==> config.mk <==
export PLATFORM = asap7
export DESIGN_NAME = note_sequencer
export DESIGN_NICKNAME = d
export VERILOG_FILES = /design/src/rtl/iv_seq_pkg.sv /design/src/rtl/note_sequencer_timer.sv /design/src/rtl/note_sequencer.sv
export SDC_FILE = /design/constraint.sdc
export NUM_CORES = 1
export LEC_CHECK = 0
export ABC_AREA = 1
export CAP_MARGIN = 20
export CORE_ASPECT_RATIO = 0.7
export CORE_MARGIN = 2
export CORE_UTILIZATION = 40
export CORNER = BC
export DETAILED_ROUTE_END_ITERATION = 16
export DONT_BUFFER_PORTS = 1
export HOLD_SLACK_MARGIN = 12.0
export PLACE_DENSITY = 0.69
export SYNTH_ARGS = -nofsm -noshare
export SYNTH_HDL_FRONTEND = slang
export SYNTH_SLANG_ARGS = --single-unit
==> constraint.sdc <==
# times in ps, capacitances in fF
create_clock -name CLK -period 381 [get_ports CLK]
set_input_delay 38.1 -clock CLK [delete_from_list [all_inputs] [get_ports CLK]]
set_output_delay 38.1 -clock CLK [all_outputs]
set_load 3 [all_outputs]
==> src/rtl/iv_seq_pkg.sv <==
// Shared types and constants for the note step sequencer.
// Holds the state encoding, the note codes, the step entry layout and the power-on arpeggio.
package iv_seq_pkg;

  typedef enum logic [1:0] {
    ST_IDLE = 2'd0,
    ST_RUN  = 2'd1,
    ST_DONE = 2'd2
  } seq_state_t;

  localparam logic [1:0] NOTE_FS5 = 2'd0;
  localparam logic [1:0] NOTE_A5  = 2'd1;
  localparam logic [1:0] NOTE_CS6 = 2'd2;
  localparam logic [1:0] NOTE_E6  = 2'd3;

  typedef struct packed {
    logic       on;
    logic [1:0] note;
  } step_t;

  // Up/down arpeggio FS5 A5 CS6 E6 E6 CS6 A5 FS5, repeated for longer patterns.
  function automatic step_t default_step(input logic [3:0] idx);
    step_t s;
    s.on = 1'b1;
    case (idx[2:0])
      3'd0, 3'd7: s.note = NOTE_FS5;
      3'd1, 3'd6: s.note = NOTE_A5;
      3'd2, 3'd5: s.note = NOTE_CS6;
      default:    s.note = NOTE_E6;
    endcase
    return s;
  endfunction

endpackage

==> src/rtl/note_sequencer_timer.sv <==
// Per-step tick counter for the note sequencer: wraps every STEP_TICKS clocks.
// Reports expiry on the last tick and whether the next tick falls in the gate-off gap.
module seq_step_timer #(
  parameter int STEP_TICKS = 2_500_000,
  parameter int GATE_GAP   = 250_000
) (
  input  logic clk_i,
  input  logic rst_i,
  input  logic clear_i,
  output logic expire_o,
  output logic gap_nxt_o
);

  localparam int TICK_W = (STEP_TICKS > 1) ? $clog2(STEP_TICKS) : 1;
  localparam logic [TICK_W-1:0] LAST_TICK = TICK_W'(STEP_TICKS - 1);
  // One extra bit so an open window equal to STEP_TICKS (legato) still fits.
  localparam logic [TICK_W:0] OPEN_TICKS = (TICK_W + 1)'(STEP_TICKS - GATE_GAP);

  logic [TICK_W-1:0] tick_q, tick_d;

  assign expire_o = (tick_q == LAST_TICK);

  always_comb begin
    tick_d = tick_q;
    if (clear_i || expire_o) begin
      tick_d = '0;
    end else begin
      tick_d = tick_q + 1'b1;
    end
  end

  assign gap_nxt_o = !({1'b0, tick_d} < OPEN_TICKS);

  always_ff @(posedge clk_i) begin
    if (rst_i) begin
      tick_q <= '0;
    end else begin
      tick_q <= tick_d;
    end
  end

endmodule

==> src/rtl/note_sequencer.sv <==
// Step sequencer feeding the square-wave oscillator's note select and the output gate.
// Holds the writable pattern RAM, the play/loop FSM and the current step registers.
module note_sequencer
  import iv_seq_pkg::*;
#(
  parameter int STEP_TICKS = 2_500_000,
  parameter int GATE_GAP   = 250_000,
  parameter int NUM_STEPS  = 8,
  localparam int IDX_W     = $clog2(NUM_STEPS)
) (
  input  logic             CLK,
  input  logic             RST,
  input  logic             PLAY,
  input  logic             LOOP_EN,
  input  logic             WR_EN,
  input  logic [IDX_W-1:0] WR_ADDR,
  input  logic [2:0]       WR_DATA,
  output logic [1:0]       NOTE_SEL,
  output logic             GATE,
  output logic [IDX_W-1:0] STEP_IDX,
  output logic             STEP_STROBE,
  output logic             DONE
);

  localparam logic [IDX_W-1:0] LAST_IDX = IDX_W'(NUM_STEPS - 1);

  seq_state_t       state_q, state_d;
  logic [IDX_W-1:0] idx_q, idx_d;
  logic [1:0]       note_q, note_d;
  logic             on_q, on_d;
  logic             gate_q, gate_d;
  logic             strobe_q, strobe_d;
  logic             done_q, done_d;
  step_t            pat_q [NUM_STEPS];

  logic             load;
  logic [IDX_W-1:0] load_idx;
  logic             timer_clear;
  logic             expire;
  logic             gap_nxt;

  // The timer only runs while playing; any other state parks it at tick 0.
  assign timer_clear = !(state_q == ST_RUN && PLAY);

  seq_step_timer #(
    .STEP_TICKS(STEP_TICKS),
    .GATE_GAP  (GATE_GAP)
  ) u_timer (
    .clk_i    (CLK),
    .rst_i    (RST),
    .clear_i  (timer_clear),
    .expire_o (expire),
    .gap_nxt_o(gap_nxt)
  );

  always_comb begin
    state_d  = state_q;
    idx_d    = idx_q;
    note_d   = note_q;
    on_d     = on_q;
    gate_d   = 1'b0;
    strobe_d = 1'b0;
    done_d   = 1'b0;
    load     = 1'b0;
    load_idx = '0;

    case (state_q)
      ST_IDLE: begin
        if (PLAY) begin
          state_d = ST_RUN;
          load    = 1'b1;
        end
      end
      ST_RUN: begin
        if (!PLAY) begin
          state_d = ST_IDLE;
          idx_d   = '0;
        end else if (expire) begin
          if (idx_q == LAST_IDX && !LOOP_EN) begin
            state_d = ST_DONE;
            done_d  = 1'b1;
          end else begin
            load     = 1'b1;
            load_idx = idx_q + 1'b1;
          end
        end else begin
          gate_d = on_q && !gap_nxt;
        end
      end
      ST_DONE: begin
        if (!PLAY) begin
          state_d = ST_IDLE;
          idx_d   = '0;
        end else begin
          done_d = 1'b1;
        end
      end
      default: begin
        state_d = ST_IDLE;
        idx_d   = '0;
      end
    endcase

    // A load reads the pattern before this cycle's write lands.
    if (load) begin
      idx_d    = load_idx;
      note_d   = pat_q[load_idx].note;
      on_d     = pat_q[load_idx].on;
      gate_d   = pat_q[load_idx].on;
      strobe_d = 1'b1;
    end
  end

  always_ff @(posedge CLK) begin
    if (RST) begin
      state_q  <= ST_IDLE;
      idx_q    <= '0;
      note_q   <= '0;
      on_q     <= 1'b0;
      gate_q   <= 1'b0;
      strobe_q <= 1'b0;
      done_q   <= 1'b0;
      for (int i = 0; i < NUM_STEPS; i++) begin
        pat_q[i] <= default_step(4'(i));
      end
    end else begin
      state_q  <= state_d;
      idx_q    <= idx_d;
      note_q   <= note_d;
      on_q     <= on_d;
      gate_q   <= gate_d;
      strobe_q <= strobe_d;
      done_q   <= done_d;
      if (WR_EN) begin
        pat_q[WR_ADDR] <= step_t'(WR_DATA);
      end
    end
  end

  assign NOTE_SEL    = note_q;
  assign GATE        = gate_q;
  assign STEP_IDX    = idx_q;
  assign STEP_STROBE = strobe_q;
  assign DONE        = done_q;

endmodule

==> Yosys cells after proc, flatten, opt, wreduce, memory -nomap -nowiden <==
Memory sizes are Yosys's and may differ from the RTL's.
Cells that the tools add are included.
{ "classes": {"addsub": 2, "magnitude_cmp": 1, "eq_ne": 10, "mux": 36, "n_reduce_logical": 11} }
{ "op_table": {"columns": ["op", "count"], "rows": [
  ["two-way mux 3 bit", 8],
  ["adder 22 x 1 -> 22 bit, second input constant", 1],
  ["== test 22 bit, second input constant", 1],
  ["< comparator 22 bit, second input constant", 1],
  ["two-way mux 22 bit", 1],
  ["two-way mux 1 bit", 18],
  ["two-way mux 2 bit", 5],
  ["inequality test 3 x 2 -> 1 bit, second input constant", 3],
  ["inequality test 2 bit, second input constant", 3],
  ["one-hot mux 2 bit (3 select lines)", 1],
  ["one-hot mux 3 bit (2 select lines)", 1],
  ["one-hot mux 1 bit (2 select lines)", 2],
  ["AND reduction 4 bit", 1],
  ["adder 3 x 1 -> 3 bit, second input constant", 1],
  ["== test 3 bit, second input constant", 1],
  ["logical AND 1 bit", 3],
  ["OR reduction 3 bit", 1],
  ["== test 2 x 1 -> 1 bit, second input constant", 1],
  ["== test 2 bit, second input constant", 1],
  ["zero test 1 bit", 2],
  ["zero test 2 bit", 1],
  ["AND reduction 2 bit", 1],
  ["OR reduction 2 bit", 1],
  ["logical OR 1 bit", 1]
]} }
{ "totals": {"register_bits": 33, "mem_bits_rw": 24, "in_bits": 11, "out_inout_bits": 8, "elab_cells": 69, "memories": 1} }
{ "mem_list": {"columns": ["name", "words", "width", "rd", "rd_clocked_by_memory_dff", "write_ports", "line_no", "text"], "rows": [
  ["pat_q", 8, 3, 1, 0, 8, "note_sequencer.sv:34", "step_t pat_q [NUM_STEPS];"]
]} }

==> Logic depth before layout (Yosys ltp) <==
{ "depth": {"word_depth": 11, "depth_mapped": 15, "depth_no_buf": 14} }

==> By module <==
From an unflattened synthesis, not the netlist that was laid out.
{ "unflattened": {"hier_cells": 371, "area_unflattened_um2": 48.770} }
{ "modules_own_cells": {"columns": ["mod", "n_inst", "cells_each", "area_each_um2", "seq_area_each_um2"], "rows": [
  ["note_sequencer", 1, 201, 27.673, 10.206],
  ["seq_step_timer", 1, 170, 21.097, 6.415]
]} }

==> Worst setup path after synthesis <==
No wires, ideal clock.
{ "synth_timing": {"path_type": "register to register", "startpoint": "register u_timer.tick_q[17]", "endpoint": "register gate_q (netlist: GATE)", "setup_time_ps": 14.9, "t_arrival_ps": 225.9, "required_ps": 366.1, "setup_slack_ps": 140.2, "stages_incl_launch_ff": 14, "cell_sequence": "DFFHQNx1 > NOR2x2 > INVx3 > NOR2x2 > NAND2x1 > NOR2x2 > AOI21x1 > AND3x4 > NOR2x1 > NAND2x1 > NOR2x1 > NAND2x1 > NAND2x1 > AOI21x1"} }
{ "synth_via": {"elab_chain_len": 9} }
{ "synth_lines": {"columns": ["element", "line_no", "text"], "rows": [
  ["start: declaration", "note_sequencer_timer.sv:19", "logic [TICK_W-1:0] tick_q, tick_d;"],
  ["start signal: assignment", "note_sequencer_timer.sv:38", "tick_q <= tick_d;"],
  ["parallel branches: the longest is 8 deep, another holds adder 22 x 1 -> 22 bit", null, null],
  ["two-way mux 1 bit *", "note_sequencer.sv:105", "if (load) begin"],
  ["end signal: assignment", "note_sequencer.sv:131", "gate_q <= gate_d;"],
  ["end: declaration", "note_sequencer.sv:31", "logic gate_q, gate_d;"]
]} }
Every way passes the cells marked *.
A chain may end at the register's enable or synchronous reset.

==> Worst setup path after layout <==
Ends and elaborated chain as after synthesis.

==> summary.md <==
| Metric | Value |
|---|---|
| H-tree Lvls | 3 |
| RSZ-0062 raised after global routing | no |
| RR Endpoint | GATE$_SDFF_PP0_ |
| YS warnings | 1 |
| Overflow left after global routing | 0 |
| Register area share after synthesis | 34.4% |
| Ant diodes | 0 |
| Post-route cell area | 52.3 um2 |
| Simple-gate share of the synthesized area | 33.8% |
| Layout area overhead | 8.33% |
| Die W | 17.1 um |
| Top post-synthesis cells by area | DFFHQNx1 (34%), NOR2x1 (9.6%), NAND2x1 (8.0%) |
| Root Buffer | BUFx4 |
| Leak | 31.4 nW |
| WL M3 | 369 um |
| DR vias/cell | 6.84 |
| DR WL/cell | 1.92 um |
| Post-synthesis adder-cell area fraction | 0.272% |
| Setup TNS | 0 ps |
| Clock sinks | 57 |
| 1st-iter DRT viols | 56 |
| Post-synthesis cell type count | 33 |
| Worst vdd ir | 2.58 mV |
| Hold wc startpoint | WR_ADDR[2] |
| Hold depth | 2 |
| Critical Path AT | 322 ps |
| Pwr dens | 9910 nW/um2 |
| Hold Vio Cnt, Final | 0 |
| TritonCTS Buffers | 9 |
| Fmax | 3460 MHz |
| Reg2Reg Launch Point | u_timer.tick_q[17]$_SDFF_PP0_ |
| Largest area contributor in the netlist | DFFHQNx1 |
| Tcrit/Tclk final | 75.8% |
| WHS Endpoint | pat_q[7][1]$_SDFFCE_PN0P_ |
| Data required, critical path | 414 ps |
| Die height | 13.2 um |
| Max clock buf depth | 2 |
| Post-route clock skew | 3.33 ps |
| Complex-gate fraction of the synthesized area | 20.5% |
| Clock Latency Late Sink | 47 ps |
| Top FF cell, synth | DFFHQNx1 |
| Vias in the first global route | 2834 |
| Antenna-violating nets left | 0 |
| Placer Congestion | 0.571 |
| M2 wire length | 392 um |
| First-pass GRT wire length | 1.44 mm |
| Via count of the routed design | 3154 |
| Largest net degree at the start of global routing | 22 |
| Synthesized cell area | 48.3 um2 |
| I/O Pins | 19 |
| DRC Markers | 0 |
| Initial Util | 41.5% |
| Syn avg cell area | 0.128 um2 |
| Post-synth top cells | DFFHQNx1 (57), INVx1 (53), NOR2x1 (53) |
| WL final | 885 um |
| R2R Setup Slk | 92 ps |
| Post-CTS sizing | 0 |
| Min-Delay Path Class | in -> reg |
| Final setup violation count | 0 |
| Xor/xnor share of the synthesized area | 3.98% |
| Outcome | finished, final reports clean |
| Relative slew slack | 62.7% |
| CP max FO | 16 |
| Max Slew Vio Count | 0 |
| Synthesized instance count | 377 |
| Final cell count without fillers | 461 |
| Minimum clock period after layout | 289 ps |
| Worst Tran Pin Value | 119 ps |
| Core ar. | 116 um2 |
| Top-count cell post-synth | DFFHQNx1 |
| Maximum Capacitance Violations | 0 |
| Die ar. | 226 um2 |
| Placed cells | 435 |
| GRT Total Usage | 4.92% |
| #FFs+latches synth | 57 |
| Row count | 33 |
| Main combinational cell family by area after synthesis | simple AND/OR/NAND/NOR gates |
| Layout Nets | 401 |
| # port buffers | 0 |
| R2R depth | 13 |
| CTS tree | done |
| Dpl hpwl | 676 um |
| Syn Nets | 388 |
| Placed cell areas | 49.4 um2 |
| First-pass DRT Iterations | 2 |
| Setup crit start kind | register |
| Synth top area share | 34.4% |
| Clock Pin Slew Worst Setup and Hold Paths | 18 ps |
| CP endpoint kind | register |
| WS Path Type | reg -> reg |
| Share of cells above drive strength 1 | 20.8% |
| Synth async-reset ratio | 0% |
| M4 routed WL | 97 um |
## per-layer routing
metal / part of all wire (%) / track usage (%) / vias to the layer above
M1: - / - / 1257
M2: 44 / 12.4 / 1711
M3: 42 / 8.10 / 161
M4: 11 / 2.03 / 25
M5: 2.9 / 1.63 / 0
M6: 0 / 0 / 0
M7: 0 / 0 / -
## state kept, by name, summed over array words and instances, names as in the netlist
signal          cells
pat_q              24
u_timer.tick_q     22
STEP_IDX            3
NOTE_SEL            2
state_q             2
DONE                1
GATE                1
STEP_STROBE         1
on_q                1
## logic make-up (layout without fill, tap and decap cells)
family	count (synthesis)	in the layout
buffers and inverters	64	82
DFF	57	57
xor gates and xnor gates	12	12
adders and majority gates	1	1
AOI/OAI and AO/OA	80	80
and+or+nand+nor	163	163
## how the worst max path moves through the flow
stage	slack, ps	to	depth (start not counted)	startpoint
global placement	104	GATE$_SDFF_PP0_	13	u_timer.tick_q[17]$_SDFF_PP0_
global route	83	GATE$_SDFF_PP0_	13	u_timer.tick_q[17]$_SDFF_PP0_
detailed placement	100	GATE$_SDFF_PP0_	13	u_timer.tick_q[17]$_SDFF_PP0_
finish	92	GATE$_SDFF_PP0_	13	u_timer.tick_q[17]$_SDFF_PP0_
floorplan	140	GATE$_SDFF_PP0_	13	u_timer.tick_q[17]$_SDFF_PP0_
CTS	96	GATE$_SDFF_PP0_	13	u_timer.tick_q[17]$_SDFF_PP0_
## repair_timing
action / CTS / global route
hold endpoints to repair: 40 / 0
hold buffers: 10 / 0
setup buffers: 0 / 0
## critical path, stage by stage (launching register included)
cell,delay (ps)
DFFHQNx1,56
NOR2x2,18
INVx3,12
NOR2x2,8
NAND2x1,13
NOR2x2,13
AOI21x1,56
AND3x4,36
NOR2x1,11
NAND2x1,10
NOR2x1,11
NAND2x1,11
NAND2x1,8
AOI21x1,9
## placed cells by master (no fill, tap or decap), types with 13 or more instances in the layout
cell type  count
AND3x1        24
AOI21x1       16
AOI22x1       17
DFFHQNx1      57
INVx1         53
NAND2x1       44
NOR2x1        53
NOR2x2        13
OA21x2        13
OAI21x1       14
## area by class of cell
| type | instances | area (um2) |
|---|---|---|
| fillers | 569 | 64.1 |
| flip-flops and latches | 57 | 16.6 |
| inverters | 56 | 2.52 |
| well taps | 66 | 1.92 |
| repair buffers | 10 | 0.729 |
| multi-input cells | 256 | 28.3 |
| clock buffers | 13 | 1.94 |
| clock inverters | 3 | 0.306 |
## stage by stage
| stage | power (mW) | hold slack (ps) | worst slack (ps) | utilization, % |
|---|---|---|---|---|
| floorplan | 0.286 | 33.6 | 140 | - |
| global placement | 0.287 | 35.4 | 104 | 42.4 |
| detailed placement | 0.288 | 35.6 | 99.6 | 42.4 |
| CTS | 0.521 | 12.6 | 96.2 | 45.0 |
| global route | 0.531 | 12.5 | 83.4 | 45.0 |
| finish | 0.519 | 14.9 | 92.2 | 45.0 |
## where the power goes
group | leakage (nW) | total [mW] | internal, mW | switching, mW
registers | 8.74 | 0.237 | 0.233 | 0.00471
clock network | 1.93 | 0.235 | 0.139 | 0.0964
logic | 20.7 | 0.0463 | 0.0161 | 0.0302
total | 31.4 | 0.519 | 0.387 | 0.131
(Power assumes the default switching activity.)
